<file path="config.mk">
export PLATFORM = ihp-sg13g2
export DESIGN_NAME = sntc_ldpc_decode_ctrl
export DESIGN_NICKNAME = d
export VERILOG_FILES = /design/src/rtl/sntc_ldpc_ctrl_pkg.sv /design/src/rtl/sntc_sat_cntr.sv /design/src/rtl/sntc_ldpc_decode_ctrl.sv
export SDC_FILE = /design/constraint.sdc
export NUM_CORES = 1
export LEC_CHECK = 0
export BUFFER_PORTS_ARGS = -buffer_cell sg13g2_buf_2
export CAP_MARGIN = 20
export CORE_MARGIN = 25
export CORE_UTILIZATION = 48
export DETAILED_ROUTE_END_ITERATION = 7
export GPL_TIMING_DRIVEN = 0
export PLACE_DENSITY_LB_ADDON = 0.08
export SETUP_SLACK_MARGIN = 0.5
export SLEW_MARGIN = 20
export SYNTH_ARGS = -nofsm -noshare
export SYNTH_HDL_FRONTEND = slang
export SYNTH_HIERARCHICAL = 1
export SYNTH_SLANG_ARGS = --single-unit
</file>
<file path="constraint.sdc">
create_clock -name clk -period 2.4 [get_ports clk]
set_input_delay 0.72 -clock clk [delete_from_list [all_inputs] [get_ports clk]]
set_output_delay 0.72 -clock clk [all_outputs]
set_load 0.005 [all_outputs]
</file>
<file path="src/rtl/sntc_ldpc_ctrl_pkg.sv">
// Shared types for the LDPC decode sequencer.
package sntc_ldpc_ctrl_pkg;

    typedef enum logic [1:0] {IDLE, LAUNCH, RUN, DONE} ctrl_state_t;

    typedef enum logic [1:0] {ST_OK, ST_MAXITER, ST_STUCK, ST_TIMEOUT} dec_status_t;

endpackage

</file>
<file path="src/rtl/sntc_sat_cntr.sv">
// Saturating up-counter with synchronous clear; clear wins over increment.
module sntc_sat_cntr #(
    parameter int unsigned W = 16
) (
    input  logic         clk,
    input  logic         rstn,
    input  logic         clr,
    input  logic         inc,
    output logic [W-1:0] cnt
);

    logic [W-1:0] cnt_q, cnt_d;

    always_comb begin
        cnt_d = cnt_q;
        if (clr) begin
            cnt_d = '0;
        end else if (inc && (cnt_q != '1)) begin
            cnt_d = cnt_q + W'(1);
        end
    end

    always_ff @(posedge clk or negedge rstn) begin
        if (!rstn) begin
            cnt_q <= '0;
        end else begin
            cnt_q <= cnt_d;
        end
    end

    assign cnt = cnt_q;

endmodule

</file>
<file path="src/rtl/sntc_ldpc_decode_ctrl.sv">
// Sequencer for one LDPC decoder: launch, count iterations, terminate, report result and
// keep saturating ok/fail statistics.
module sntc_ldpc_decode_ctrl
    import sntc_ldpc_ctrl_pkg::*;
#(
    parameter int unsigned SUM_LEN = 32,
    parameter int unsigned ITER_W  = 16,
    parameter int unsigned WDOG_W  = 20,
    parameter int unsigned STAT_W  = 16
) (
    input  logic               clk,
    input  logic               rstn,
    input  logic               clr,
    input  logic               req_valid,
    output logic               req_ready,
    input  logic [ITER_W-1:0]  max_iter,
    input  logic [WDOG_W-1:0]  wdog_cycles,
    output logic               dec_start,
    input  logic [1:0]         dec_converged,
    input  logic               dec_conv_valid,
    input  logic               dec_valid_cword,
    input  logic [SUM_LEN-1:0] dec_hamdist,
    output logic               done_valid,
    input  logic               done_ready,
    output logic [1:0]         done_status,
    output logic [ITER_W-1:0]  done_iter,
    output logic [SUM_LEN-1:0] done_hamdist,
    output logic               busy,
    output logic [STAT_W-1:0]  stat_ok,
    output logic [STAT_W-1:0]  stat_fail
);

    localparam int unsigned IterXW = ITER_W + 1;

    ctrl_state_t        state_q, state_d;
    logic [ITER_W-1:0]  max_q, max_d;
    logic [WDOG_W-1:0]  wlim_q, wlim_d;
    logic [WDOG_W-1:0]  wd_q, wd_d;
    dec_status_t        status_q, status_d;
    logic [ITER_W-1:0]  diter_q, diter_d;
    logic [SUM_LEN-1:0] dham_q, dham_d;

    logic [ITER_W-1:0] iter;
    logic [ITER_W-1:0] iter_next;
    logic [IterXW-1:0] iter_p1;
    logic              accept, in_run, conv, hs;
    logic              term;
    dec_status_t       term_status;

    assign accept  = (state_q == IDLE) && req_valid;
    assign in_run  = (state_q == RUN);
    assign conv    = in_run && dec_conv_valid;
    assign hs      = (state_q == DONE) && done_ready;
    assign iter_p1 = {1'b0, iter} + IterXW'(1);
    assign iter_next = (iter == '1) ? iter : iter_p1[ITER_W-1:0];

    // Termination priority: codeword, stuck, iteration limit, watchdog.
    always_comb begin
        term        = 1'b0;
        term_status = ST_OK;
        if (in_run) begin
            if (dec_valid_cword) begin
                term        = 1'b1;
                term_status = ST_OK;
            end else if (dec_conv_valid && dec_converged[1]) begin
                term        = 1'b1;
                term_status = ST_STUCK;
            end else if (dec_conv_valid && (iter_p1 >= {1'b0, max_q})) begin
                term        = 1'b1;
                term_status = ST_MAXITER;
            end else if ((wlim_q != '0) && (wd_q == wlim_q - WDOG_W'(1))) begin
                term        = 1'b1;
                term_status = ST_TIMEOUT;
            end
        end
    end

    always_comb begin
        state_d  = state_q;
        max_d    = max_q;
        wlim_d   = wlim_q;
        wd_d     = wd_q;
        status_d = status_q;
        diter_d  = diter_q;
        dham_d   = dham_q;
        unique case (state_q)
            IDLE: begin
                if (req_valid) begin
                    state_d = LAUNCH;
                    max_d   = (max_iter == '0) ? ITER_W'(1) : max_iter;
                    wlim_d  = wdog_cycles;
                    wd_d    = '0;
                end
            end
            LAUNCH: state_d = RUN;
            RUN: begin
                wd_d = dec_conv_valid ? '0 : wd_q + WDOG_W'(1);
                if (term) begin
                    state_d  = DONE;
                    status_d = term_status;
                    diter_d  = dec_conv_valid ? iter_next : iter;
                    dham_d   = dec_hamdist;
                end
            end
            DONE: begin
                if (done_ready) state_d = IDLE;
            end
            default: state_d = IDLE;
        endcase
        // Synchronous clear behaves exactly like reset.
        if (clr) begin
            state_d  = IDLE;
            max_d    = '0;
            wlim_d   = '0;
            wd_d     = '0;
            status_d = ST_OK;
            diter_d  = '0;
            dham_d   = '0;
        end
    end

    always_ff @(posedge clk or negedge rstn) begin
        if (!rstn) begin
            state_q  <= IDLE;
            max_q    <= '0;
            wlim_q   <= '0;
            wd_q     <= '0;
            status_q <= ST_OK;
            diter_q  <= '0;
            dham_q   <= '0;
        end else begin
            state_q  <= state_d;
            max_q    <= max_d;
            wlim_q   <= wlim_d;
            wd_q     <= wd_d;
            status_q <= status_d;
            diter_q  <= diter_d;
            dham_q   <= dham_d;
        end
    end

    sntc_sat_cntr #(.W(ITER_W)) u_iter (
        .clk  (clk),
        .rstn (rstn),
        .clr  (clr | accept),
        .inc  (conv),
        .cnt  (iter)
    );

    sntc_sat_cntr #(.W(STAT_W)) u_stat_ok (
        .clk  (clk),
        .rstn (rstn),
        .clr  (clr),
        .inc  (hs && (status_q == ST_OK)),
        .cnt  (stat_ok)
    );

    sntc_sat_cntr #(.W(STAT_W)) u_stat_fail (
        .clk  (clk),
        .rstn (rstn),
        .clr  (clr),
        .inc  (hs && (status_q != ST_OK)),
        .cnt  (stat_fail)
    );

    assign req_ready    = (state_q == IDLE);
    assign dec_start    = (state_q == LAUNCH);
    assign busy         = (state_q != IDLE);
    assign done_valid   = (state_q == DONE);
    assign done_status  = status_q;
    assign done_iter    = diter_q;
    assign done_hamdist = dham_q;

endmodule

</file>
; ---- After elaboration in Yosys (flattened, before gate mapping)
; Index checks and enable logic that the tools add are counted.
[word_totals]
ff_bits = 156
input_bits = 77
output_inout_bits = 86
elab_cells = 100
[classes]
addsub = 6
magnitude_cmp = 1
n_eq_ne = 11
muxes = 42
bitwise_logic = 1
n_reduce_logical = 29
[op_table]
columns = operator, count
row1 = 16-bit two-way mux, 15
row2 = 20-bit two-way mux, 6
row3 = 32-bit two-way mux, 3
row4 = 16-bit by 1-bit adder with 16-bit output (second input constant), 3
row5 = 16-bit != test (second input constant), 3
row6 = 20-bit one-hot mux with 2 select lines, 1
row7 = 2-bit two-way mux, 11
row8 = 20-bit by 1-bit adder with 20-bit output (second input constant), 1
row9 = 20-bit == test, 1
row10 = 20-bit nonzero test, 1
row11 = 20-bit by 1-bit subtractor with 20-bit output (second input constant), 1
row12 = 2-bit nonzero test, 9
row13 = 16-bit by 1-bit adder with 17-bit output (second input constant), 1
row14 = 17-bit by 16-bit >= comparator with 1-bit output, 1
row15 = 16-bit == test (second input constant), 1
row16 = 16-bit zero test, 1
row17 = 1-bit logical AND, 11
row18 = 2-bit one-hot mux with 4 select lines, 1
row19 = 3-bit by 2-bit != test with 1-bit output (second input constant), 2
row20 = 2-bit AND reduction, 3
row21 = 1-bit two-way mux, 5
row22 = 2-bit == test (second input constant), 2
row23 = 2-bit zero test, 2
row24 = 3-bit != test (second input constant), 1
row25 = other kinds (4), 4

; ---- Longest topological paths before layout
; Gate-level depths: netlist of run 1.
[depth]
depth_word = 11
mapped_depth = 15

; ---- Hierarchy
; Netlist of run 1, hierarchy kept.
[modules_own_cells]
columns = module, instances, cells_each, area_each_um2, seq_area_each_um2
row1 = sntc_ldpc_decode_ctrl, 1, 845, 12145.1, 5290.8
row2 = sntc_sat_cntr, 3, 89, 1466.0, 783.8

; ---- Worst setup path before layout of run 1
; Ideal clock, no wire load.
[synth_path]
kind = flip-flop to flip-flop
from = register u_iter.cnt_q[7], in the netlist u_iter/cnt[7]
to = register status_q[1], in the netlist done_status[1]
setup_ns = 0.126
arrival_ns = 1.878
t_required_ns = 2.274
path_slack_ns = 0.396
path_stages_with_launch = 16
synth_period_minus_slack_ns = 2.004
path_cell_list = dfrbpq_1 buf_2 and4_1 buf_2 nand4_1 or3_1 a21o_1 and4_1 a22oi_1 nand4_1 buf_4 a21o_2 buf_8 buf_16 buf_16 o21ai_1
[synth_via]
elab_chain_cells = 9
elab_cells_between_ends = 15
cone_classes = add/sub (1) / order compare (1) / mux (10) / reduce/logical (3)
[synth_rtl]
columns = element, line
row1 = from (decl), sntc_sat_cntr.sv:12  ; logic [W-1:0] cnt_q, cnt_d;
row2 = from (signal assigned), sntc_sat_cntr.sv:27  ; cnt_q <= cnt_d;
row3 = 16-bit by 1-bit adder with 17-bit output (*), sntc_ldpc_decode_ctrl.sv:54  ; assign iter_p1 = {1'b0, iter} + IterXW'(1);
row4 = 17-bit by 16-bit >= comparator with 1-bit output (*), sntc_ldpc_decode_ctrl.sv:68  ; end else if (dec_conv_valid && (iter_p1 >= {1'b0, max_q})) begin
row5 = 1-bit logical AND (*), sntc_ldpc_decode_ctrl.sv:68
row6 = 2-bit two-way mux / 1-bit two-way mux (equally long branches), sntc_ldpc_decode_ctrl.sv:68
row7 = 2-bit two-way mux / 1-bit two-way mux (equally long branches), sntc_ldpc_decode_ctrl.sv:65  ; end else if (dec_conv_valid && dec_converged[1]) begin
row8 = 2-bit two-way mux / 1-bit two-way mux (equally long branches), sntc_ldpc_decode_ctrl.sv:62  ; if (dec_valid_cword) begin
row9 = 2-bit two-way mux / 1-bit two-way mux (equally long branches), "sntc_ldpc_decode_ctrl.sv:98, sntc_ldpc_decode_ctrl.sv:61"
row10 = 2-bit two-way mux / 2-bit nonzero test (equally long branches), --
row11 = 2-bit two-way mux / 2-bit AND reduction (equally long branches), --
row12 = to (signal assigned), sntc_ldpc_decode_ctrl.sv:136  ; status_q <= status_d;
row13 = to (decl), sntc_ldpc_decode_ctrl.sv:39  ; dec_status_t status_q, status_d;
; Mark *: on every way between the ends. The rest lies on a longest branch, timed or not. The select of a mux whose other input is x is not followed.
; A chain may end at the register's enable or synchronous reset.

; ---- Final worst setup path of run 1
[layout_path]
from = register u_iter.cnt_q[5], in the netlist u_iter/cnt[5]
to = register dham_q[4], in the netlist done_hamdist[4]
[layout_via]
elab_chain_cells = 9
[layout_rtl]
columns = element, line
row1 = 16-bit by 1-bit adder with 17-bit output, sntc_ldpc_decode_ctrl.sv:54
row2 = 17-bit by 16-bit >= comparator with 1-bit output, sntc_ldpc_decode_ctrl.sv:68
row3 = 1-bit logical AND, sntc_ldpc_decode_ctrl.sv:68
row4 = 1-bit two-way mux, sntc_ldpc_decode_ctrl.sv:68
row5 = 1-bit two-way mux, sntc_ldpc_decode_ctrl.sv:65
row6 = 1-bit two-way mux, sntc_ldpc_decode_ctrl.sv:62
row7 = 1-bit two-way mux, sntc_ldpc_decode_ctrl.sv:61  ; if (in_run) begin
row8 = 2-bit nonzero test (no source line), --
row9 = 2-bit AND reduction (no source line), --
row10 = to (signal assigned), sntc_ldpc_decode_ctrl.sv:138  ; dham_q <= dham_d;
row11 = to (decl), sntc_ldpc_decode_ctrl.sv:41  ; logic [SUM_LEN-1:0] dham_q, dham_d;
; Every way passes these cells.

==> results of run 1 <==
-- flip-flops by register name, indices dropped and copies added, names as in the netlist --
| signal | count |
|---|---|
| done_hamdist | 32 |
| done_iter | 16 |
| done_status | 2 |
| max_q | 16 |
| state_q | 2 |
| u_iter/cnt | 16 |
| u_stat_fail/cnt | 16 |
| u_stat_ok/cnt | 16 |
| wd_q | 20 |
| wlim_q | 20 |
-- cell usage after synthesis, drive strengths merged --
cell,instances
and2,14
a21o,16
or3,4
mux2,11
nor4,15
nor2b,36
nand2b,32
a22oi,14
xor2,6
dfrbpq,156
nand3,81
o21ai,147
nor3,57
nand4,29
nor2,65
xnor2,10
a21oi,82
buf,74
and4,21
or2,12
a221oi,15
inv,110
or4,4
nand3b,19
nand2,66
and3,16
-- stage by stage --
stage               cell area, sq um  TNS (ps)
floorplan                      16600         0
finish                         21700         0
global placement               18100    -84250
global route                   21700     -3520
CTS                            21200         0
detailed placement             18600    -34030
-- where the power goes --
group | internal (mW) | switching (mW)
clock network | 1.99 | 0.913
logic | 0.307 | 0.327
registers | 3.63 | 0.0424
total | 5.93 | 1.28
-- final cells by class --
| cell class | count | area (sq um) |
|---|---|---|
| clock buffer | 51 | 1520 |
| sequential | 156 | 7660 |
| multi-input combinational | 772 | 7590 |
| clock inverter | 4 | 21.8 |
| fill | 1727 | 11800 |
| timing repair buffer | 311 | 3320 |
| buffer | 74 | 1040 |
| inverter | 110 | 599 |
-- cells by family (layout without fill, tap and decap cells) --
| group | count (synthesis) | count (layout) | share of synthesized area, % |
|---|---|---|---|
| XOR/XNOR | 16 | 16 | 1.40 |
| buffers and inverters | 184 | 550 | 8.26 |
| AO/OA/AOI/OAI | 274 | 274 | 16.0 |
| flip-flops | 156 | 156 | 46.2 |
| multiplexers | 11 | 11 | 1.21 |
| AND/OR/NAND/NOR | 471 | 471 | 26.9 |
-- worst max path at each step --
stage	end	slack, ps	from
global placement	done_hamdist[17]$_DFFE_PN0P_	-580	rstn
finish	done_hamdist[4]$_DFFE_PN0P_	20	u_iter/cnt[5]$_DFFE_PN0P_
floorplan	done_status[1]$_DFFE_PN0P_	490	u_iter/cnt[6]$_DFFE_PN0P_
CTS	done_iter[12]$_DFFE_PN0P_	60	u_iter/cnt[6]$_DFFE_PN0P_
global route	done_hamdist[4]$_DFFE_PN0P_	-110	u_iter/cnt[5]$_DFFE_PN0P_
detailed placement	u_iter/cnt[11]$_DFFE_PN0P_	-860	clr
-- critical path, delay by kind of cell, from the launching register on --
family	cells	cell delay [ps]
flops	1	190
simple gates	6	970
compound gates	3	340
buf+inv	9	740
-- layer usage --
layer	global-route usage (%)	wire length [microns]	vias up
Metal1	-	-	4734
Metal4	0.198	1240	2
Metal2	22.8	20900	4279
Metal3	16.8	20200	215
Metal5	0	11	-
-- repair_timing --
action	CTS	global route
pin swaps	22	25
setup buffers	50	21
endpoints found under the setup margin	92	75
gates resized for setup	97	38
gates cloned	0	0
==> results by group, run 1 <==
Floorplanning
  • # rows: 48
  • Tap Count: 0
  • Chip width: 236 microns
  • Die ar.: 0.0555 sq mm
  • Initial Util: 49.3%
  • Die Ht: 236 microns
  • Core Region: 0.0335 sq mm
  • Io pins: 163

Drt
  • Total Wirelength: 42300 microns
  • Vias per cell: 6.24
  • Antenna-violating nets left: 0
  • 1st-iter DRT viols: 623
  • Router iterations before antenna repair: 5
  • Routed len/inst: 28.6 microns
  • Via count: 9230
  • DRC: 0

Outcome
  • Failing checks: max-fanout violations
  • Status: finished with violations

CTS
  • Sink Count: 156
  • Num CTS Buffers: 49
  • Clock Latency Late Sink: 380 ps
  • Root Buffer: buf_8
  • Htree depth: 5
  • CTS Hold Bufs: 0
  • CTS tree: built
  • Clock-pin slew on the worst setup and hold paths: 30 ps
  • CTS Buffer Depth: 3

Setup path
  • RR Startpoint: u_iter/cnt[5]$_DFFE_PN0P_
  • Worst R2R End: done_hamdist[4]$_DFFE_PN0P_
  • R2R setup slack: 20 ps
  • CP cell instances: buf_8, buf_16, and4_1, buf_8, nand4_1, or3_1, a221oi_1, and4_1, buf_2, nand3_1, nand4_1, buf_4, a21o_2, buf_8, buf_16, buf_16, buf_2, o21ai_1
  • Worst endpoint data arrival time: 2620 ps
  • R2R cell count: 18
  • CP Capture Type: register
  • WS Path Type: reg -> reg
  • Critical Path RT: 2640 ps
  • CP peak stage delay: 210 ps
  • Crit path max fanout: 6
  • Critical Path Start Type: register
  • Critical path's slowest cell: or3_1

Timing
  • Max frequency: 0.420 GHz
  • Final period util: 99.1%
  • Fin. Hold Viols: 0
  • Final Max Tran Viols: 0
  • Worst slew pin tran: 352 ps
  • Pins over their fanout limit: 1
  • Final setup viols: 0
  • Hold_ws: 286 ps
  • Unrepaired setup endpoints after global routing: yes
  • Max Clock Skew: 18.5 ps
  • Final Worst Setup Slack: 20.7 ps
  • Slew headroom: 85.9%
  • Tmin final: 2380 ps

Logic synthesis
  • Yosys top cell by area: dfrbpq_1
  • Synthesized flop and latch total: 156
  • Synth cell types: 34
  • Synth Instances: 1112
  • Synth Area per Inst: 14.9 sq um
  • Top cells by area, synth: dfrbpq_1 (46%), o21ai_1 (8.1%), a21oi_1 (4.5%)
  • Mapped Nets: 1189
  • Post-Syn Area: 0.0165 sq mm
  • Sequential area share after synthesis: 46.2%
  • Yosys warns: 6
  • Post-synth top area share: 46.2%

Global route
  • Initial antenna violation count: 0
  • Largest net degree at the start of global routing: 17
  • Number of global-route vias before repair: 9147
  • Gr ovfl total: 0
  • Total GRT Usage: 9.80%
  • First-pass GRT wire length: 62800 microns

Finish
  • Antenna Cells: 0
  • Synthesis-to-layout area growth: 31.4%
  • Share of post-route cells with drive strength above 1: 21.5%
  • Fin util: 64.9%
  • Most frequent cells in the layout: buf_2 (180), buf_1 (147), o21ai_1 (147), dfrbpq_1 (147), inv_1 (114)
  • Final net count: 1551
  • Fin cells: 1478
  • Commonest non-fill, non-tap cell in the layout: buf_2

Placement
  • Gpl congestion: 0.582
  • Placed cell count: 1352
  • Pre-CTS setup slack: -858 ps
  • DP Wirelength: 31500 microns
  • I/O Buffers: 161

Min path
  • Worst Hold End: u_iter/cnt[10]$_DFFE_PN0P_
  • Hold Crit Start: u_iter/cnt[10]$_DFFE_PN0P_
  • Hold path cells: 2
  • Min-delay worst type: reg -> reg

Power
  • Leak: 889 nW
  • Overall Power: 7.21 mW
  • Max IR drop VDD: 0.00528 V
  • PwrDens: 332 mW/mm^2

Flow run
  • Max-cap violations: 0
Power figures use the tool's default switching activity.
==> run 2, diff against run 1 <==
- RECOVER_POWER: default -> 50
==> run 2 against run 1 <==
First-iteration DRC count up 7.9%. Die area stayed put. Fmax grew 0.91%. Worst hold slack got worse by 1.0 ps. Sequential power hardly changed. Routed wire length is 0.26% lower. The run still ends with max-fanout violations unresolved. Highest routed layer is now Metal4. Combinational power fell by 2%.
==> results by group, run 2 (synthesis gave the netlist of run 1 again) <==
Outcome
  • Status: finished with violations
  • Failing checks: max-fanout violations

Drt
  • WL Metal3: 20100 microns
  • 1st-iter DRT viols: 672
  • Wire length on Metal2: 20700 microns
  • Via count: 9228
  • Metal4 wire len: 1350 microns
  • Total Wirelength: 42200 microns
  • Vias per cell: 6.24
  • Top layer reached by signal wires: Metal4
  • Router iterations before antenna repair: 7
  • Routed len/inst: 28.5 microns
  • DRC: 0
  • Antenna-violating nets left: 0

Finish
  • Commonest non-fill, non-tap cell in the layout: buf_1
  • Antenna Cells: 0
  • Final net count: 1551
  • Fin util: 64.6%
  • Final Instance Area: 0.0216 sq mm
  • Share of post-route cells with drive strength above 1: 19.4%
  • Max FFs per register: 32
  • Synthesis-to-layout area growth: 30.9%
  • Most frequent cells in the layout: buf_1 (178), buf_2 (152), o21ai_1 (147), dfrbpq_1 (147), inv_1 (114)

Timing
  • Max Clock Skew: 20.6 ps
  • Final period util: 98.2%
  • Worst slew pin tran: 357 ps
  • Final Max Tran Viols: 0
  • TNS Setup: 0 ps
  • Pins over their fanout limit: 1
  • Max frequency: 0.424 GHz
  • Slew headroom: 85.8%
  • Unrepaired setup endpoints after global routing: yes
  • Final Worst Setup Slack: 42.2 ps
  • Fin. Hold Viols: 0
  • Final setup viols: 0
  • Tmin final: 2360 ps

Setup path
  • WS Path Type: reg -> reg
  • Crit path capture: done_hamdist[4]$_DFFE_PN0P_
  • Worst R2R End: done_hamdist[4]$_DFFE_PN0P_
  • Worst endpoint data arrival time: 2600 ps
  • CP cell instances: buf_8, buf_16, and4_1, buf_8, nand4_1, or3_1, a221oi_1, and4_1, buf_2, nand3_1, nand4_1, buf_4, a21o_2, buf_8, buf_16, buf_16, buf_2, o21ai_1
  • R2R cell count: 18
  • Crit-path leading delay family: simple AND/OR/NAND/NOR gates
  • R2R setup slack: 40 ps
  • Critical Path RT: 2640 ps
  • Critical path's slowest cell: or3_1
  • Crit path from: u_iter/cnt[5]$_DFFE_PN0P_
  • RR Startpoint: u_iter/cnt[5]$_DFFE_PN0P_
  • Critical Path Start Type: register
  • CP peak stage delay: 200 ps
  • Crit path max fanout: 6
  • CP bufs+invs: 9
  • CP Capture Type: register
  • Crit path depth: 18

Power
  • Leak: 889 nW
  • Overall Power: 7.21 mW
  • Max IR drop VDD: 0.00497 V
  • PwrDens: 333 mW/mm^2

Global route
  • Number of global-route vias before repair: 9147
  • Initial antenna violation count: 0
  • Gr ovfl total: 0
  • Largest net degree at the start of global routing: 17
  • Total GRT Usage: 9.80%
  • First-pass GRT wire length: 62800 microns

CTS
  • Htree depth: 5
  • Clock Latency Late Sink: 380 ps
  • CTS tree: built
  • Clock-pin slew on the worst setup and hold paths: 30 ps
  • Sink Count: 156
  • Root Buffer: buf_8
  • CTS Hold Bufs: 0
  • Num CTS Buffers: 49
  • CTS Buffer Depth: 3

Placement
  • Pre-CTS setup slack: -858 ps
  • I/O Buffers: 161
  • DP Wirelength: 31500 microns
  • Area after DPL: 0.0186 sq mm
  • Gpl congestion: 0.582

Floorplanning
  • Die Ht: 236 microns
  • Tap Count: 0
  • # rows: 48
  • Chip width: 236 microns
  • Io pins: 163
  • Die ar.: 0.0555 sq mm
  • Initial Util: 49.3%
  • Core Region: 0.0335 sq mm

Flow run
  • Max-cap violations: 0

Min path
  • Min-delay worst type: reg -> reg
  • Hold Crit Start: u_iter/cnt[10]$_DFFE_PN0P_
## run 2: changes by cell type in the layout (fill, tap and decap cells not counted)
cell	delta
buf_4	-1
buf_2	-28
buf_8	-2
a21oi_2	-1
a21oi_1	+1
buf_1	+31
## run 2: worst min path at each step
| stage | endpoint | slack [ps] | depth (start not counted) |
|---|---|---|---|
| final | u_iter/cnt[10]$_DFFE_PN0P_ | 290 | 2 |
| after global routing | u_iter/cnt[10]$_DFFE_PN0P_ | 300 | 2 |
| after CTS | u_iter/cnt[10]$_DFFE_PN0P_ | 290 | 2 |
| after detailed placement | u_iter/cnt[10]$_DFFE_PN0P_ | 280 | 2 |
| after global placement | done_hamdist[4]$_DFFE_PN0P_ | 290 | 2 |
| after floorplan | max_q[15]$_DFFE_PN0P_ | 270 | 2 |
## run 2: per-layer routing
metal,global-route usage (%),vias to the layer above
Metal1,-,4736
Metal2,22.8,4260
Metal3,16.8,232
Metal4,0.198,0
Metal5,0,-
## run 2: timing repair
item                                    4_1_cts  5_1_grt
setup buffers                                50       21
pin swaps                                    22       25
endpoints found under the setup margin       92       75
gates cloned                                  0        0
resized for setup                            97       38
## run 2: power breakdown
| group | internal [mW] | switching (mW) | total (mW) |
|---|---|---|---|
| clock | 1.99 | 0.919 | 2.91 |
| sequential | 3.63 | 0.0419 | 3.67 |
| combinational | 0.299 | 0.326 | 0.625 |
## run 2: worst register-to-register path: cells and delay by family, from the launching register on
kind                   cells  stage delay (ps)
buffers and inverters      9              750
DFF                        1              190
AOI/OAI and AO/OA          3              340
and+or+nand+nor            6              940
## run 2: layout make-up
type / count / area [sq um]
clock buffer: 51 / 1520
inverter: 110 / 599
timing repair buffer: 311 / 3250
sequential: 156 / 7660
multi-input combinational: 772 / 7580
fill: 1748 / 11900
clock inverter: 4 / 21.8
buffer: 74 / 1020
## run 2: per-stage QoR
stage | hold WS (ps) | std cells
floorplan | 268 | 1112
global placement | 286 | 1273
detailed placement | 279 | 1352
CTS | 286 | 1457
global route | 300 | 1478
finish | 285 | 1478
